**config.mk**
```make
export PLATFORM = asap7
export DESIGN_NAME = ex_muldiv_seq
export DESIGN_NICKNAME = d
export VERILOG_FILES = /design/src/rtl/ex_muldiv_pkg.sv /design/src/rtl/ex_muldiv_datapath.sv /design/src/rtl/ex_muldiv_seq.sv
export SDC_FILE = /design/constraint.sdc
export NUM_CORES = 1
export LEC_CHECK = 0
export BUFFER_PORTS_ARGS = -buffer_cell BUFx4_ASAP7_75t_R
export CAP_MARGIN = 20
export CORE_ASPECT_RATIO = 1.75
export CORE_MARGIN = 2
export CORE_UTILIZATION = 40
export CORNER = BC
export CTS_BUF_LIST = BUFx8_ASAP7_75t_R
export CTS_CLUSTER_SIZE = 40
export DETAILED_ROUTE_END_ITERATION = 8
export SLEW_MARGIN = 5
export SYNTH_ARGS = -nofsm -noshare
export SYNTH_HDL_FRONTEND = slang
export SYNTH_SLANG_ARGS = --single-unit
```
**constraint.sdc**
```tcl
# times in ps, capacitances in fF
create_clock -name clk -period 975 [get_ports clk]
set_clock_uncertainty 10 [all_clocks]
set_input_delay 48.75 -clock clk [delete_from_list [all_inputs] [get_ports clk]]
set_output_delay 48.75 -clock clk [all_outputs]
set_load 1 [all_outputs]
```
**src/rtl/ex_muldiv_pkg.sv**
```systemverilog
// Shared definitions for the EX-stage multiply/divide sequencer:
// operation encoding, FSM state encoding and the default operand width.
package ex_muldiv_pkg;

    localparam int XLEN_DEFAULT = 32;

    localparam logic [1:0] MULDIV_OP_MUL  = 2'd0;
    localparam logic [1:0] MULDIV_OP_DIVU = 2'd1;
    localparam logic [1:0] MULDIV_OP_REMU = 2'd2;

    typedef enum logic [1:0] {
        ST_IDLE = 2'd0,
        ST_MUL  = 2'd1,
        ST_DIV  = 2'd2,
        ST_DONE = 2'd3
    } state_t;

    // Encoding 3 is reserved and executes as MUL, so only 1 and 2 divide.
    function automatic logic op_is_div(input logic [1:0] o);
        return (o == MULDIV_OP_DIVU) || (o == MULDIV_OP_REMU);
    endfunction

endpackage

```
**src/rtl/ex_muldiv_datapath.sv**
```systemverilog
// Shared shift/add-subtract datapath for the multiply/divide sequencer.
// Register roles:
//   MUL: a = multiplicand (shifts left), b = multiplier (shifts right),
//        acc = running product.
//   DIV: a = dividend shifting out / quotient shifting in, b = divisor,
//        acc = partial remainder.
// The result register is written only on completion so it holds the last
// finished value across aborted operations.
module ex_muldiv_datapath
    import ex_muldiv_pkg::*;
#(
    parameter int XLEN = XLEN_DEFAULT
) (
    input  logic            clk,
    input  logic            rst_n,
    input  logic            load,
    input  logic            step,
    input  logic            div_mode,
    input  logic            cap_run,
    input  logic            cap_dz,
    input  logic            rem_sel,
    input  logic [XLEN-1:0] op1,
    input  logic [XLEN-1:0] op2,
    output logic            mul_last,
    output logic [XLEN-1:0] result
);

    logic [XLEN-1:0] a, b, acc;
    logic [XLEN-1:0] mul_sum, a_mul, b_mul;
    logic [XLEN:0]   shifted, diff;
    logic            borrow;
    logic [XLEN-1:0] rem_nxt, quo_nxt;
    logic [XLEN-1:0] a_nxt, b_nxt, acc_nxt;

    // One iteration of either algorithm, selected by the FSM mode.
    always_comb begin
        mul_sum = acc + (b[0] ? a : '0);
        a_mul   = a << 1;
        b_mul   = b >> 1;

        // Shifted remainder can reach XLEN+1 bits before the trial subtract.
        shifted = {acc, a[XLEN-1]};
        diff    = shifted - {1'b0, b};
        borrow  = diff[XLEN];
        rem_nxt = borrow ? shifted[XLEN-1:0] : diff[XLEN-1:0];
        quo_nxt = {a[XLEN-2:0], ~borrow};

        acc_nxt = div_mode ? rem_nxt : mul_sum;
        a_nxt   = div_mode ? quo_nxt : a_mul;
        b_nxt   = div_mode ? b       : b_mul;
    end

    // Multiplier exhausted after this step: no further additions can occur.
    assign mul_last = (b_mul == '0);

    // Operand/accumulator registers and the completion result register.
    always_ff @(posedge clk) begin
        if (!rst_n) begin
            a      <= '0;
            b      <= '0;
            acc    <= '0;
            result <= '0;
        end else begin
            if (load) begin
                a   <= op1;
                b   <= op2;
                acc <= '0;
            end else if (step) begin
                a   <= a_nxt;
                b   <= b_nxt;
                acc <= acc_nxt;
            end

            if (cap_dz) begin
                result <= rem_sel ? op1 : '1;
            end else if (cap_run) begin
                result <= div_mode ? (rem_sel ? rem_nxt : quo_nxt) : mul_sum;
            end
        end
    end

endmodule

```
**src/rtl/ex_muldiv_seq.sv**
```systemverilog
// Iterative MUL/DIVU/REMU sequencer for the EX stage. Stalls the pipeline
// while iterating and reports completion in a one-cycle done slot.
// Optional build macro: EX_MULDIV_EARLY_OUT_EN -- finish MUL as soon as the
// remaining multiplier is zero instead of always running XLEN iterations.
module ex_muldiv_seq
    import ex_muldiv_pkg::*;
#(
    parameter int XLEN  = XLEN_DEFAULT,
    parameter int CNT_W = 6
) (
    input  logic            clk,
    input  logic            rst_n,
    input  logic            start,
    input  logic [1:0]      op,
    input  logic [XLEN-1:0] op1,
    input  logic [XLEN-1:0] op2,
    input  logic [4:0]      rd,
    input  logic            flush,
    output logic            busy,
    output logic            done,
    output logic [XLEN-1:0] result,
    output logic [4:0]      done_rd
);

`ifdef EX_MULDIV_EARLY_OUT_EN
    localparam bit EARLY_OUT = 1'b1;
`else
    localparam bit EARLY_OUT = 1'b0;
`endif

    state_t           state, state_nxt;
    logic [CNT_W-1:0] cnt;
    logic [1:0]       op_q;
    logic [4:0]       rd_q;

    logic load, step, cap_run, cap_dz;
    logic div_mode, rem_sel, mul_last;
    logic last_iter, mul_fin, accept;

    assign accept    = start && !flush;
    assign last_iter = (cnt == CNT_W'(XLEN - 1));
    assign mul_fin   = last_iter || (EARLY_OUT && mul_last);
    assign div_mode  = (state == ST_DIV);
    // Divide-by-zero resolves from IDLE, before op_q is loaded.
    assign rem_sel   = (state == ST_IDLE) ? (op == MULDIV_OP_REMU)
                                          : (op_q == MULDIV_OP_REMU);

    assign busy = (state == ST_MUL) || (state == ST_DIV) ||
                  ((state == ST_IDLE) && accept);
    assign done = (state == ST_DONE);

    // Next-state and datapath control decode.
    always_comb begin
        state_nxt = state;
        load      = 1'b0;
        step      = 1'b0;
        cap_run   = 1'b0;
        cap_dz    = 1'b0;
        case (state)
            ST_IDLE: begin
                if (accept) begin
                    load = 1'b1;
                    if (op_is_div(op)) begin
                        if (op2 == '0) begin
                            cap_dz    = 1'b1;
                            state_nxt = ST_DONE;
                        end else begin
                            state_nxt = ST_DIV;
                        end
                    end else begin
                        state_nxt = ST_MUL;
                    end
                end
            end
            ST_MUL: begin
                if (flush) begin
                    state_nxt = ST_IDLE;
                end else begin
                    step = 1'b1;
                    if (mul_fin) begin
                        cap_run   = 1'b1;
                        state_nxt = ST_DONE;
                    end
                end
            end
            ST_DIV: begin
                if (flush) begin
                    state_nxt = ST_IDLE;
                end else begin
                    step = 1'b1;
                    if (last_iter) begin
                        cap_run   = 1'b1;
                        state_nxt = ST_DONE;
                    end
                end
            end
            default: begin
                state_nxt = ST_IDLE;
            end
        endcase
    end

    // State, iteration counter, latched op/rd and completion rd.
    always_ff @(posedge clk) begin
        if (!rst_n) begin
            state   <= ST_IDLE;
            cnt     <= '0;
            op_q    <= MULDIV_OP_MUL;
            rd_q    <= '0;
            done_rd <= '0;
        end else begin
            state <= state_nxt;
            if (load) begin
                cnt  <= '0;
                op_q <= op;
                rd_q <= rd;
            end else if (step) begin
                cnt <= cnt + 1'b1;
            end

            if (cap_dz) begin
                done_rd <= rd;
            end else if (cap_run) begin
                done_rd <= rd_q;
            end
        end
    end

    ex_muldiv_datapath #(
        .XLEN(XLEN)
    ) u_datapath (
        .clk      (clk),
        .rst_n    (rst_n),
        .load     (load),
        .step     (step),
        .div_mode (div_mode),
        .cap_run  (cap_run),
        .cap_dz   (cap_dz),
        .rem_sel  (rem_sel),
        .op1      (op1),
        .op2      (op2),
        .mul_last (mul_last),
        .result   (result)
    );

endmodule

```
**asap7_excerpts/config.mk**
```make
# From asap7/config.mk (excerpt)
# A value set with ?= is a default, which the design's own settings replace.
export DONT_USE_CELLS          = *x1p*_ASAP7* *xp*_ASAP7*
export DONT_USE_CELLS          += SDF* ICG*
export PLACE_DENSITY ?= 0.60
export MIN_ROUTING_LAYER       ?= M2
export MIN_CLK_ROUTING_LAYER   ?= M4
export MAX_ROUTING_LAYER       ?= M7
```
**asap7_excerpts/tech.lef**
```lef
# From asap7/lef/asap7_tech_1x_201209.lef (excerpt)
LAYER M1
  TYPE ROUTING ;
  DIRECTION VERTICAL ;
  PITCH 0.036 ;
  WIDTH 0.018 ;
END M1
LAYER M2
  TYPE ROUTING ;
  DIRECTION HORIZONTAL ;
  WIDTH 0.018 ;
  PITCH 0.045 0.036 ;
END M2
LAYER M3
  TYPE ROUTING ;
  DIRECTION VERTICAL ;
  PITCH 0.036 ;
  WIDTH 0.018 ;
END M3
LAYER M4
  TYPE ROUTING ;
  DIRECTION HORIZONTAL ;
  PITCH 0.048 ;
  WIDTH 0.024 ;
END M4
LAYER M5
  TYPE ROUTING ;
  DIRECTION VERTICAL ;
  PITCH 0.048 ;
  WIDTH 0.024 ;
END M5
LAYER M6
  TYPE ROUTING ;
  DIRECTION HORIZONTAL ;
  PITCH 0.064 ;
  WIDTH 0.032 ;
END M6
LAYER M7
  TYPE ROUTING ;
  DIRECTION VERTICAL ;
  PITCH 0.064 ;
  WIDTH 0.032 ;
  TYPE ROUTING ;
  DIRECTION VERTICAL ;
END M7
# From asap7/lef/asap7sc7p5t_28_R_1x_220121a.lef (excerpt)
SITE asap7sc7p5t
  CLASS CORE ;
  SIZE 0.054 BY 0.270 ;
END asap7sc7p5t
```
**asap7_excerpts/setRC.tcl**
```tcl
# From asap7/setRC.tcl (excerpt)
# kohm/um and fF/um, for estimates until the routed wires are extracted.
set_layer_rc -layer M2 -resistance 4.62311E-02 -capacitance 1.84542E-01
set_layer_rc -layer M3 -resistance 3.63251E-02 -capacitance 1.53955E-01
set_layer_rc -layer M4 -resistance 2.03083E-02 -capacitance 1.89434E-01
set_layer_rc -layer M5 -resistance 1.93005E-02 -capacitance 1.71593E-01
set_layer_rc -layer M6 -resistance 1.18619E-02 -capacitance 1.76146E-01
set_layer_rc -layer M7 -resistance 1.25311E-02 -capacitance 1.47030E-01
set_wire_rc -signal -resistance 3.23151E-02 -capacitance 1.73323E-01
set_wire_rc -clock -resistance 5.13971E-02 -capacitance 1.44549E-01
```
**asap7_excerpts/cells.lib**
```liberty
/* An excerpt, not the whole library; the values are those that the flow read. It holds, for a
   selection of cell families, the type with the most total area after synthesis of the first run.
   It also covers part of the worst setup path after layout of the first run. Delay tables are given
   for some arcs of that path, cut to the rows and columns near its slews and loads. Of an arc's
   conditions, only those that set its delay on the path are kept. The other tables are samples, cut
   to their first index points. Units and nominal conditions, the same in each file, are given once.
   Everything else is left out. */
/* asap7/lib/NLDM/asap7sc7p5t_AO_RVT_FF_nldm_211120.lib.gz */
library (asap7sc7p5t_AO_RVT_FF_nldm_211120) {
  delay_model : table_lookup;
  capacitive_load_unit (1,ff);
  leakage_power_unit : "1pW";
  time_unit : "1ps";
  voltage_unit : "1V";
  nom_temperature : 0;
  nom_voltage : 0.77;
  operating_conditions (PVT_0P77V_0C) {
    process : 1;
    temperature : 0;
    voltage : 0.77;
  }
  lu_table_template (delay_template_7x7_x1) {
    variable_1 : input_net_transition;
    variable_2 : total_output_net_capacitance;
  }
  cell (AO211x2_ASAP7_75t_R) {
    area : 0.23328;
    pin (Y) {
      direction : output;
      function : "(A1 * A2) + (B) + (C)";
      timing () {
        related_pin : "B";
        timing_sense : positive_unate;
        timing_type : combinational;
        when : "(A1 * !A2 * !C)";
        cell_rise (delay_template_7x7_x1) {
          index_1 ("5, 10, 20");
          index_2 ("2.88, 5.76");
          values ( \
            "19.9126, 24.2706", \
            "21.3153, 25.663", \
            "24.4026, 28.7498" \
          );
        }
      }
    }
    pin (A1) {
      direction : input;
      capacitance : 0.99904;
    }
    pin (A2) {
      direction : input;
      capacitance : 0.946684;
    }
    pin (B) {
      direction : input;
      capacitance : 0.903784;
    }
    pin (C) {
      direction : input;
      capacitance : 0.944065;
    }
  }
  cell (AO21x1_ASAP7_75t_R) {
    area : 0.08748;
    leakage_power () {
      value : 82.0151;
    }
    pin (Y) {
      direction : output;
      function : "(A1 * A2) + (B)";
    }
    pin (A1) {
      direction : input;
      capacitance : 0.620008;
    }
    pin (A2) {
      direction : input;
      capacitance : 0.634173;
    }
    pin (B) {
      direction : input;
      capacitance : 0.634463;
    }
  }
}
/* asap7/lib/NLDM/asap7sc7p5t_INVBUF_RVT_FF_nldm_220122.lib.gz */
library (asap7sc7p5t_INVBUF_RVT_FF_nldm_211120) {
  lu_table_template (delay_template_7x7_x1) {
    variable_1 : input_net_transition;
    variable_2 : total_output_net_capacitance;
  }
  cell (INVx1_ASAP7_75t_R) {
    area : 0.04374;
    pin (Y) {
      direction : output;
      function : "!A";
      timing () {
        related_pin : "A";
        timing_sense : negative_unate;
        timing_type : combinational;
        cell_fall (delay_template_7x7_x1) {
          index_1 ("40, 80, 160");
          index_2 ("5.76, 11.52, 23.04");
          values ( \
            "27.2499, 40.9069, 67.4718", \
            "35.6269, 53.035, 80.1167", \
            "45.8437, 69.4384, 104.651" \
          );
        }
      }
    }
    pin (A) {
      direction : input;
      capacitance : 0.683716;
    }
  }
}
/* asap7/lib/NLDM/asap7sc7p5t_OA_RVT_FF_nldm_211120.lib.gz */
library (asap7sc7p5t_OA_RVT_FF_nldm_211120) {
  lu_table_template (delay_template_7x7_x1) {
    variable_1 : input_net_transition;
    variable_2 : total_output_net_capacitance;
  }
  cell (OA211x2_ASAP7_75t_R) {
    area : 0.11664;
    leakage_power () {
      value : 109.87;
    }
    pin (Y) {
      direction : output;
      function : "(A1 * B * C) + (A2 * B * C)";
      timing () {
        related_pin : "A2";
        timing_sense : positive_unate;
        timing_type : combinational;
        cell_rise (delay_template_7x7_x1) {
          index_1 ("10, 20");
          index_2 ("1.44, 2.88, 5.76");
          values ( \
            "20.1129, 22.9737, 27.7527", \
            "22.9453, 25.7867, 30.5321" \
          );
        }
      }
    }
    pin (A1) {
      direction : input;
      capacitance : 0.541166;
    }
    pin (A2) {
      direction : input;
      capacitance : 0.570419;
    }
    pin (B) {
      direction : input;
      capacitance : 0.437017;
    }
    pin (C) {
      direction : input;
      capacitance : 0.447261;
    }
  }
}
/* asap7/lib/NLDM/asap7sc7p5t_SIMPLE_RVT_FF_nldm_211120.lib.gz */
library (asap7sc7p5t_SIMPLE_RVT_FF_nldm_250407) {
  lu_table_template (delay_template_7x7) {
    variable_1 : input_net_transition;
    variable_2 : total_output_net_capacitance;
  }
  power_lut_template (power_template_7x7) {
    variable_1 : input_transition_time;
    variable_2 : total_output_net_capacitance;
  }
  cell (AND2x2_ASAP7_75t_R) {
    area : 0.08748;
    cell_leakage_power : 91.3895;
    leakage_power () {
      value : 91.3895;
    }
    pin (Y) {
      direction : output;
      function : "(A * B)";
    }
    pin (A) {
      direction : input;
      capacitance : 0.565527;
    }
    pin (B) {
      direction : input;
      capacitance : 0.577011;
    }
  }
  cell (FAx1_ASAP7_75t_R) {
    area : 0.20412;
    pin (CON) {
      direction : output;
      function : "(!A * !B) + (!A * !CI) + (!B * !CI)";
      timing () {
        related_pin : "CI";
        timing_sense : negative_unate;
        timing_type : combinational;
        when : "(!A * B)";
        cell_rise (delay_template_7x7) {
          index_1 ("5, 10, 20");
          index_2 ("1.44, 2.88");
          values ( \
            "17.357, 24.9282", \
            "18.8075, 26.4331", \
            "21.8717, 29.5052" \
          );
        }
      }
    }
    pin (SN) {
      direction : output;
      function : "(A * B * !CI) + (A * !B * CI) + (!A * B * CI) + (!A * !B * !CI)";
    }
    pin (A) {
      direction : input;
      capacitance : 2.04328;
    }
    pin (B) {
      direction : input;
      capacitance : 2.24198;
    }
    pin (CI) {
      direction : input;
      capacitance : 1.65129;
    }
  }
  cell (XNOR2x2_ASAP7_75t_R) {
    area : 0.16038;
    cell_leakage_power : 154.365;
    leakage_power () {
      value : 154.365;
    }
    pin (Y) {
      direction : output;
      function : "(A * B) + (!A * !B)";
      internal_power () {
        related_pin : "B";
        rise_power (power_template_7x7) {
          index_1 ("5, 10, 20");
          index_2 ("1.44, 2.88");
          values ( \
            "1.28126, 1.30148", \
            "1.26902, 1.28803", \
            "1.2616, 1.28099" \
          );
        }
      }
    }
    pin (A) {
      direction : input;
      capacitance : 1.08224;
    }
    pin (B) {
      direction : input;
      capacitance : 1.01434;
    }
  }
}
/* asap7/lib/NLDM/asap7sc7p5t_SEQ_RVT_FF_nldm_220123.lib */
library (asap7sc7p5t_SEQ_RVT_FF_nldm_220123) {
  power_lut_template (passive_power_template_7x1) {
    variable_1 : input_transition_time;
  }
  cell (DFFHQNx1_ASAP7_75t_R) {
    area : 0.2916;
    leakage_power () {
      value : 150.698;
    }
    pin (QN) {
      direction : output;
      function : "IQN";
    }
    pin (CLK) {
      direction : input;
      capacitance : 0.52201;
      internal_power () {
        when : "(!D * !QN)";
        fall_power (passive_power_template_7x1) {
          index_1 ("5, 10");
          values ( \
            "0.729938, 0.724046" \
          );
        }
      }
    }
    pin (D) {
      direction : input;
      capacitance : 0.62135;
    }
    ff (IQN,IQNN) {
      clocked_on : "CLK";
      next_state : "!D";
    }
  }
}
```
# Yosys cells after proc, flatten, opt, wreduce, memory -nomap -nowiden
# Cells that the tools add are included.
dict set report word_totals {
  regBits 148
  in_bits 75
  output_inout_bits 39
}
dict set report op_classes {
  add_sub_neg 3
  n_eq_ne 10
  mux 34
  n_bitwise 2
  n_reduce_logical 14
}
# operator count
set op_table {}
lappend op_table {{2-to-1 mux 32 bit} 13}
lappend op_table {{subtractor 33 x 32 -> 33 bit} 1}
lappend op_table {{adder 32 bit} 1}
lappend op_table {{logical NOT 32 bit} 1}
lappend op_table {{2-to-1 mux 1 bit} 14}
lappend op_table {{2-to-1 mux 5 bit} 2}
lappend op_table {{equality test 2 bit (second input constant)} 4}
lappend op_table {{2-to-1 mux 2 bit} 4}
lappend op_table {{adder 6 x 1 -> 6 bit (second input constant)} 1}
lappend op_table {{equality test 6 x 5 -> 1 bit (second input constant)} 1}
lappend op_table {{equality test 2 x 1 -> 1 bit (second input constant)} 2}
lappend op_table {{!= test 2 bit (second input constant)} 2}
lappend op_table {{case mux 2 bit (2 select lines)} 1}
lappend op_table {{AND reduction 2 bit} 2}
lappend op_table {{nonzero test 2 bit} 2}
lappend op_table {{OR reduction 2 bit} 2}
lappend op_table {{logical OR 1 bit} 3}
lappend op_table {{!= test 3 x 1 -> 1 bit (second input constant)} 1}
lappend op_table {{logical AND 1 bit} 2}
lappend op_table {{logical NOT 2 bit} 1}
lappend op_table {{inverter 1 bit} 2}
lappend op_table {{logical NOT 1 bit} 1}

# Depth between registers and ports, before layout
# Gate-level depths: netlist of the first run.
dict set report depth {
  ltp_word 6
  depth_mapped 20
  depth_no_buf 14
}

# Modules after synthesis
# A second synthesis of the first run with hierarchy kept.
dict set report hier_totals {
  cells_unflattened 1944
  area_unflattened_um2 224.474
}
# module n_inst cells_per_inst area_each_um2 seq_area_each_um2
set by_module_without_submodules {}
lappend by_module_without_submodules {ex_muldiv_datapath 1 1808 208.042 37.325}
lappend by_module_without_submodules {ex_muldiv_seq 1 136 16.432 5.832}

# Least setup slack after synthesis of the first run
# No wires, ideal clock.
dict set report synth_path {
  kind {register -> register}
  startpoint {reg u_datapath.b[0]}
  endpoint {reg u_datapath.result[28]}
  setup_ps 15.4
  arrival_time_ps 457.2
  setup_slack_ps 492.5
  path_stages_with_launch 21
  n_path_buf 7
  period_less_slack_ps 482.5
  cell_sequence {DFFHQNx1 BUFx6f BUFx6f BUFx3 BUFx2 BUFx2 BUFx2 NOR2x1 FAx1 OR2x2 MAJx2 OA22x2 OA211x2 OA31x2 OA21x2 BUFx2 NOR2x1 AO221x1 XOR2x2 AO221x1 AO32x1}
}
dict set report synth_via {
  elab_chain_cells 6
}
# element line
set synth_lines {}
lappend synth_lines {{from (decl)} ex_muldiv_datapath.sv:28} ;# logic [XLEN-1:0] a, b, acc;
lappend synth_lines {{from (signal assigned)} ex_muldiv_datapath.sv:66} ;# b <= op2;
lappend synth_lines {{from (signal assigned)} ex_muldiv_datapath.sv:70} ;# b <= b_nxt;
lappend synth_lines {{subtractor 33 x 32 -> 33 bit} ex_muldiv_datapath.sv:43} ;# diff = shifted - {1'b0, b};
lappend synth_lines {{2-to-1 mux 32 bit} ex_muldiv_datapath.sv:45} ;# rem_nxt = borrow ? shifted[XLEN-1:0] : diff[XLEN-1:0];
lappend synth_lines {{2-to-1 mux 32 bit} ex_muldiv_datapath.sv:77} ;# result <= div_mode ? (rem_sel ? rem_nxt : quo_nxt) : mul_sum;
lappend synth_lines {{2-to-1 mux 32 bit *} ex_muldiv_datapath.sv:77}
lappend synth_lines {{2-to-1 mux 32 bit *} ex_muldiv_datapath.sv:76} ;# end else if (cap_run) begin
lappend synth_lines {{2-to-1 mux 32 bit *} ex_muldiv_datapath.sv:74} ;# if (cap_dz) begin
lappend synth_lines {{to (signal assigned)} ex_muldiv_datapath.sv:75} ;# result <= rem_sel ? op1 : '1;
lappend synth_lines {{to (signal assigned)} ex_muldiv_datapath.sv:77}
lappend synth_lines {{to (decl)} ex_muldiv_datapath.sv:25} ;# output logic [XLEN-1:0] result
# Mark *: on every way between the ends. The rest lies on a longest branch, timed or not. The select of a mux whose other input is x is not followed.
# A chain may end at the register's enable or synchronous reset.

# Worst setup path after layout of the first run
dict set report layout_path {
  startpoint {reg u_datapath.b[0]}
  endpoint {reg u_datapath.result[29]}
}
# The elaborated chain is that of the path after synthesis.

# The excerpt's cells in the synthesized netlist of the first run
# cell count total_area_um2
set synth_cell_usage {}
lappend synth_cell_usage {DFFHQNx1 148 43.157}
lappend synth_cell_usage {XNOR2x2 117 18.764}
lappend synth_cell_usage {AO21x1 160 13.997}
lappend synth_cell_usage {OA211x2 119 13.880}
lappend synth_cell_usage {AND2x2 152 13.297}
lappend synth_cell_usage {INVx1 138 6.036}
lappend synth_cell_usage {AO211x2 5 1.166}
lappend synth_cell_usage {FAx1 2 0.408}
lappend synth_cell_usage {{other types (35)} 904 93.195}
lappend synth_cell_usage {{all cells} 1745 203.901}

# Cell delays on the worst setup path of the routed design of the first run
# Loads are pin plus wire capacitance. Wire resistance can move a delay away from a plain table lookup.
dict set report layout_launch {
  kind {register -> register}
  launch_clk_at_ps 51.0
}
# cell pins edge_in_out wire_delay_in_ps in_slew_ps fanout load_cap_fF arc_delay_ps out_arrival_ps
set layout_arcs {}
lappend layout_arcs {DFFHQNx2 {CLK to QN} {rise to rise} 0.0 14.8 37 34.75 91.2 142.2}
lappend layout_arcs {INVx1 {A to Y} {rise to fall} 6.3 120.9 17 20.62 81.2 229.7}
lappend layout_arcs {AND2x2 {A to Y} {fall to fall} 4.4 135.3 2 2.55 42.0 276.1}
lappend layout_arcs {FAx1 {CI to CON} {fall to rise} 0.3 13.7 2 2.40 24.9 301.3}
lappend layout_arcs {MAJx2 {C to Y} {rise to rise} 0.2 44.8 3 2.14 24.8 326.3}
lappend layout_arcs {OA211x2 {A2 to Y} {rise to rise} 0.2 12.2 3 2.45 22.6 349.1}
lappend layout_arcs {OA21x2 {A1 to Y} {rise to rise} 0.4 13.5 1 1.62 18.5 368.0}
lappend layout_arcs {AO211x2 {B to Y} {rise to rise} 0.3 9.4 4 3.61 22.1 390.3}
lappend layout_arcs {AO221x1 {A1 to Y} {rise to rise} 0.5 16.5 2 2.24 28.1 418.9}
lappend layout_arcs {XNOR2x2 {B to Y} {rise to rise} 0.2 18.7 34 33.72 64.0 483.0}
lappend layout_arcs {AND3x1 {A to Y} {rise to rise} 5.9 113.1 1 1.07 32.2 521.1}
lappend layout_arcs {XNOR2x2 {B to Y} {rise to fall} 0.0 12.8 2 2.58 28.1 549.3}
lappend layout_arcs {OA211x2 {A2 to Y} {fall to fall} 0.6 12.4 1 1.01 23.5 573.3}
lappend layout_arcs {AOI211x1 {A2 to Y} {fall to rise} 0.0 11.7 1 0.69 10.5 583.9}
dict set report layout_path_end {
  arrival_time_ps 583.9
  t_required_ps 1001.5
  setup_slack_ps 417.6
}

==> flow_metrics.tcl, run 1 <==
set metrics [dict create \
    status "finished clean" \
    grt_pass1_vias 14700 \
    cts-root-buf "BUFx8" \
    crit_path_end "u_datapath.result[29]$_SDFFE_PN0P_" \
    postCtsSetupBuffers 0 \
    grt_first_pass_wirelength_mm 8.80 \
    synth_area_leader_cell "DFFHQNx1" \
    dp_hpwl_mm 4.46 \
    netlist_instances 1745 \
    fin_util_pct 42.6 \
    path_clk_slew_ps 15 \
    vias 16600 \
    synth_nets 1822 \
    hp-class "in -> reg" \
    fp.dieW_um 21.1 \
    switching_share_pct 43.6 \
    ys.flop_type "DFFHQNx1" \
    drt_iter0_drc 350 \
    yosys_register_bits 148 \
    drt_pass1_iterations 4 \
    worst-r2r-setup-slack_ps 418 \
    coreArea_um2 505 \
    rsz0062_at_grt "no" \
    overflow 0 \
    maxSlewViolCount 0 \
    insertion_delay_ps 51 \
    slew_headroom_pct 31.3 \
    cp_data_arrival_time_ps 584 \
    syn_area_um2 204 \
    grt.busiest_layer "M3" \
    yosysSeqAreaShare_pct 21.2 \
    tns_ps 0 \
    grt_util_m4_pct 2.54 \
    cts_resized 0 \
    gp_congestion 0.627 \
    use_m2_pct 21.2 \
    hold_buffers 0 \
    ant_nets 0 \
    yosysTopAreaCellShare_pct 21.2 \
    fin_crit_sh_pct 57.2 \
    pwr-share-seq_pct 19.2 \
    drive_gt1_share_pct 44.8 \
    diodes 0 \
    ys_warn_count 1 \
    p_int_mw 1.32 \
    p_per_area_nw_per_um2 10900 \
    use_m3_pct 22.4 \
    crit_start "u_datapath.b[0]$_SDFFE_PN0P_" \
    timing.fmax_ghz 1.79 \
    cts-buffers-inserted 17 \
    p_switching_mw 1.02 \
    crit_required_ps 1001 \
    gr-usage-all-layers_pct 10.0 \
    grt_max_degree 110 \
    clockPowerShare_pct 7.9 \
    synth_area_per_cell_um2 0.117 \
    ff2ff_path_depth 13 \
    avgViaCountPerCell 8.43 \
    start_util_pct 40.4 \
    htree_levels 4 \
    cts.sinks 148 \
    ys_async_sr_fraction_pct 0 \
    period_needed_ps 557 \
    row_count 110 \
    critPathCaptureType "register" \
    routed_wl_mm 6.12 \
    ir_drop_mv 3.34 \
    crit_type "reg -> reg" \
    wl_per_cell_um 3.11 \
    reg2reg_from "u_datapath.b[0]$_SDFFE_PN0P_" \
    tritoncts "done" \
    die_y_um 33.9 \
    num_io_pins 114 \
    portBuffers 113 \
    setup_viol 0 \
    hold_violations 0 \
    clk_path_buf_depth 2 \
    combPwrFrac_pct 72.8 \
    start_kind "register" \
    r2r-end "u_datapath.result[29]$_SDFFE_PN0P_" \
    p_leak_nw 156 \
    fp.dieArea_um2 713 \
    synth_cell_types 43 \
    maxCapViolations 0 \
    drc 0 \
    worst_pin_slew_ps 220 \
    ys_top_cells_by_area "DFFHQNx1, XNOR2x2, AO21x1, OA211x2, AND2x2" \
    syn_to_final_growth_pct 5.61 \
    crit_fanout 37 \
    nets 1814 \
]
## cell families (layout without fill, tap and decap cells)
logic type | Yosys count | after routing | synth area share [%]
AND/OR/NAND/NOR | 541 | 541 | 23.9
adder cells (fa/ha/maj) | 36 | 36 | 2.39
XOR/XNOR | 144 | 144 | 11.4
flip-flops | 148 | 148 | 21.2
AO/OA/AOI/OAI | 586 | 586 | 32.4
buffers and inverters | 290 | 294 | 8.75
## metrics by stage
| stage | power (mW) | hold slack [ps] | std cells | worst slack, ps | instance area (um2) |
|---|---|---|---|---|---|
| floorplan | 1.99 | 36.0 | 1745 | 492 | 204 |
| global placement | 2.14 | 35.8 | 1937 | 434 | 211 |
| detailed placement | 2.15 | 36.1 | 1938 | 428 | 211 |
| CTS | 2.33 | 6.63 | 1969 | 431 | 215 |
| global route | 2.41 | 7.68 | 1969 | 407 | 215 |
| finish | 2.35 | 10.8 | 1969 | 418 | 215 |
## flip-flops by register name, summed over array words and instances (netlist names)
name and flops:
u_datapath.a 32, u_datapath.acc 32, u_datapath.result 32, cnt 6, op_q 2, done_rd 5
u_datapath.b 32, state 2, rd_q 5
## synthesized netlist by cell type (all sizes together) (5+ instances only)
master,number
AO21,160
AND2,152
BUF,148
DFFHQN,148
INV,142
XNOR2,128
OA211,119
OA21,119
NAND2,106
AND3,79
NOR2,68
OR3,49
AO22,41
OR2,37
MAJ,34
AO221,31
AO32,29
OAI21,22
OR4,22
AOI21,17
XOR2,16
OA22,14
AOI211,11
AND4,10
OR5,10
AO211,5
NOR3,5
OAI22,5
## area by class of cell
class,count,area [um2]
inverters,142,6.27
well taps,220,6.42
clock inverters,14,1.09
fillers,2574,290
repair buffers,121,12.4
flip-flops and latches,148,43.2
clock buffers,17,2.97
multi-input cells,1307,143
## critical path: stages, from the launching register on
cell	delay [ps]
DFFHQNx2	91
INVx1	81
AND2x2	42
FAx1	25
MAJx2	25
OA211x2	23
OA21x2	19
AO211x2	22
AO221x1	28
XNOR2x2	64
AND3x1	32
XNOR2x2	28
OA211x2	23
AOI211x1	11
## metal layers
metal / part of all wire (%) / up-vias / wire, um
M2: 35 / 9302 / 2140
M5: 1.9 / 2 / 116
M7: 0.098 / - / 6
M4: 10 / 94 / 641
M6: 0 / 2 / 0
M1: - / 6113 / -
M3: 53 / 1092 / 3210
## cell usage in the layout (no fill, tap or decap), types with 14 or more instances in the layout
master	count
OR2x2	37
BUFx4	113
AO221x1	31
AO21x1	160
AND2x2	152
AO22x1	41
BUFx8	17
AND3x1	78
AOI21x1	17
NOR2x1	68
MAJx2	34
AO32x1	29
OR3x1	48
OA22x2	14
OR4x1	22
OAI21x1	22
DFFHQNx1	147
NAND2x1	105
INVx1	139
XOR2x2	16
OA211x2	119
OA21x2	119
XNOR2x2	117
## worst min path at each step
stage	start	endpoint	slack [ps]	cells after the start
after global routing	op1[29]	u_datapath.result[29]$_SDFFE_PN0P_	8	3
after CTS	op1[26]	u_datapath.result[26]$_SDFFE_PN0P_	7	3
after detailed placement	u_datapath.result[11]$_SDFFE_PN0P_	u_datapath.result[11]$_SDFFE_PN0P_	36	2
final	op1[26]	u_datapath.result[26]$_SDFFE_PN0P_	11	3
after floorplan	cnt[3]$_SDFFE_PP0P_	cnt[3]$_SDFFE_PP0P_	36	2
after global placement	u_datapath.result[11]$_SDFFE_PN0P_	u_datapath.result[11]$_SDFFE_PN0P_	36	2
## power by group through the flow
stage / clock network (mW) / logic (mW) / registers [mW]
floorplan: 0 / 1.62 / 0.368
global placement: 0 / 1.68 / 0.457
detailed placement: 0 / 1.69 / 0.458
CTS: 0.187 / 1.69 / 0.450
global route: 0.194 / 1.76 / 0.457
finish: 0.186 / 1.71 / 0.452
(Power assumes the default switching activity.)
==> inputs of run 2 (changes only) <==
ABC_AREA = 1   (was unset)
clock period = 470 ps   (was 975 ps; I/O delays follow)
==> flow_metrics.tcl, run 2 <==
set metrics [dict create \
    cts-buffers-inserted 17 \
    m2_length_mm 1.97 \
    fin_crit_sh_pct 90.5 \
    dp_hpwl_mm 5.16 \
    insertion_delay_ps 53 \
    synth_cell_types 40 \
    netlist_instances 2030 \
    nets 2231 \
    crit_path_max_incr_delay_ps 44 \
    crit_slowest_cell "DFFHQNx1" \
    drt_pass1_iterations 4 \
    worst_pin_slew_ps 195 \
    timing.fmax_ghz 2.35 \
    dp_cells 2295 \
    maxCapViolations 0 \
    multiInputGateArea_um2 155 \
    p_leak_nw 159 \
    syn_area_um2 220 \
    wl_per_cell_um 2.74 \
    p_per_area_nw_per_um2 23200 \
    crit_chain "INVx3 -> NAND2x1 -> INVx1 -> FAx1 -> INVx1 -> OAI21x1 -> NAND2x1 -> AOI21x1 -> OAI21x1 -> INVx1 -> OAI21x1 -> NAND2x2 -> BUFx6f -> NAND2x2 -> OAI21x1 -> AOI21x1 -> OAI21x1 -> AOI21x1" \
    hp-class "in -> reg" \
    cts.sinks 148 \
    drt_iter0_drc 264 \
    grt_pass1_vias 17000 \
    synth_common_cells "INVx1, AOI21x1, NAND2x1" \
    crit_fanout 23 \
    rsz0062_at_grt "no" \
    hold_violations 0 \
    syn_to_final_growth_pct 9.82 \
    coreArea_um2 544 \
    gr-usage-all-layers_pct 10.3 \
    htree_levels 4 \
    critPathCaptureType "register" \
    grt_first_pass_wirelength_mm 9.68 \
    num_io_pins 114 \
    ys_top_cells_by_area "DFFHQNx1, AOI21x1, OAI21x1, NAND2x1, NOR2x1" \
    ir_drop_mv 13.2 \
    path_common_cell "OAI21x1" \
    tritoncts "done" \
    die_y_um 35.0 \
    ys_async_sr_fraction_pct 0 \
    avgViaCountPerCell 7.41 \
    mostFrequentLayoutCells "INVx1, AOI21x1, NAND2x1, NOR2x1, OAI21x1" \
    seq_area_um2 43.2 \
    synth_nets 2107 \
    overflow 0 \
    start_kind "register" \
    fin_cells 2395 \
    slew_headroom_pct 39.1 \
    clk_path_buf_depth 2 \
    cp_top_family "compound AO/OA/AOI/OAI gates" \
    diodes 0 \
    yosysTopAreaCellShare_pct 19.6 \
    grt_max_degree 78 \
    routed_wl_mm 6.57 \
    postCtsSetupBuffers 0 \
    drc 0 \
    maxSlewViolCount 0 \
    finalInstanceArea_um2 241 \
    ys.flop_type "DFFHQNx1" \
    cts-root-buf "BUFx8" \
    crit_required_ps 497 \
    wl_m3_mm 3.90 \
    ant_nets 0 \
    row_count 114 \
    yosys_register_bits 148 \
    cp_data_arrival_time_ps 452 \
    path_clk_slew_ps 16 \
    fp.dieArea_um2 760 \
    fill_cells 2955 \
    dpl-instance-area_um2 232 \
    start_util_pct 40.4 \
    vias 17700 \
    fin_util_pct 44.4 \
    yosysMostFrequentCell "INVx1" \
    m4_length_um 399 \
    status "finished clean" \
    gp_congestion 0.638 \
    cts_resized 0 \
    synth_area_per_cell_um2 0.108 \
    yosysSeqAreaShare_pct 19.6 \
    fp.dieW_um 21.7 \
    ys_warn_count 1 \
    drive_gt1_share_pct 27.8 \
    period_needed_ps 425 \
    synth_area_leader_cell "DFFHQNx1" \
    crit_type "reg -> reg" \
    portBuffers 113 \
    crit_buf_inv 5 \
    hold_buffers 68 \
    setup_viol 0 \
    tns_ps 0 \
    final_common_cell "INVx1" \
]
## run 2: area by class of cell
type | count | area share, %
Clock buffer | 18 | 1.30
Clock inverter | 14 | 0.447
Inverter | 307 | 5.70
Multi-Input combinational cell | 1476 | 64.2
Sequential cell | 148 | 17.9
Tap cell | 228 | 2.75
Timing Repair Buffer | 204 | 7.74
## run 2: worst min-delay path, cell delays in order
cell and delay [ps]:
BUFx2 10, BUFx4 18, INVx1 6, AOI21x1 7, OAI21x1 6, AOI21x1 6
## run 2: where the power goes
| part | internal, mW | total, mW | switching [mW] |
|---|---|---|---|
| combinational | 1.65 | 4.34 | 2.69 |
| sequential | 0.673 | 0.855 | 0.182 |
| clock | 0.188 | 0.397 | 0.209 |
## run 2: path summary, 6_finish.rpt
kind | startpoint | endpoint | slack [ps] | depth (start not counted)
max | u_datapath.b[0]$_SDFFE_PN0P_ | u_datapath.result[9]$_SDFFE_PN0P_ | 45 | 18
max reg2reg | u_datapath.b[0]$_SDFFE_PN0P_ | u_datapath.result[9]$_SDFFE_PN0P_ | 45 | 18
min reg2reg | rd_q[4]$_SDFFE_PN0P_ | rd_q[4]$_SDFFE_PN0P_ | 26 | 1
min | op1[3] | u_datapath.result[3]$_SDFFE_PN0P_ | 4 | 6
## run 2: kinds of logic (layout without fill, tap and decap cells)
logic type / count (synthesis) / count (layout) / share of synthesized area (%)
flops: 148 / 148 / 19.6
buf+inv: 406 / 543 / 9.94
fa+ha+maj: 3 / 3 / 0.245
xor+xnor: 85 / 85 / 6.23
compound gates: 757 / 757 / 37.4
simple gates: 631 / 631 / 26.5
## run 2: metrics by stage
stage | total power, mW | setup slack, ps | hold WS (ps)
2_1_floorplan | 4.69 | 142 | 19.1
3_3_place_gp | 5.17 | 50.8 | 25.4
3_5_place_dp | 5.18 | 50.5 | 26.0
4_1_cts | 5.59 | 52.3 | 0.123
5_1_grt | 5.77 | 28.8 | 2.55
6_report | 5.59 | 44.8 | 4.30
## run 2: layer usage
metal	global-route usage, %	share of wire (%)	vias to the layer above
M7	0.205	0.24	-
M6	0	0	4
M4	1.75	6.1	141
M1	-	-	6882
M2	17.6	30	9873
M5	3.31	4.2	4
M3	25.9	59	840
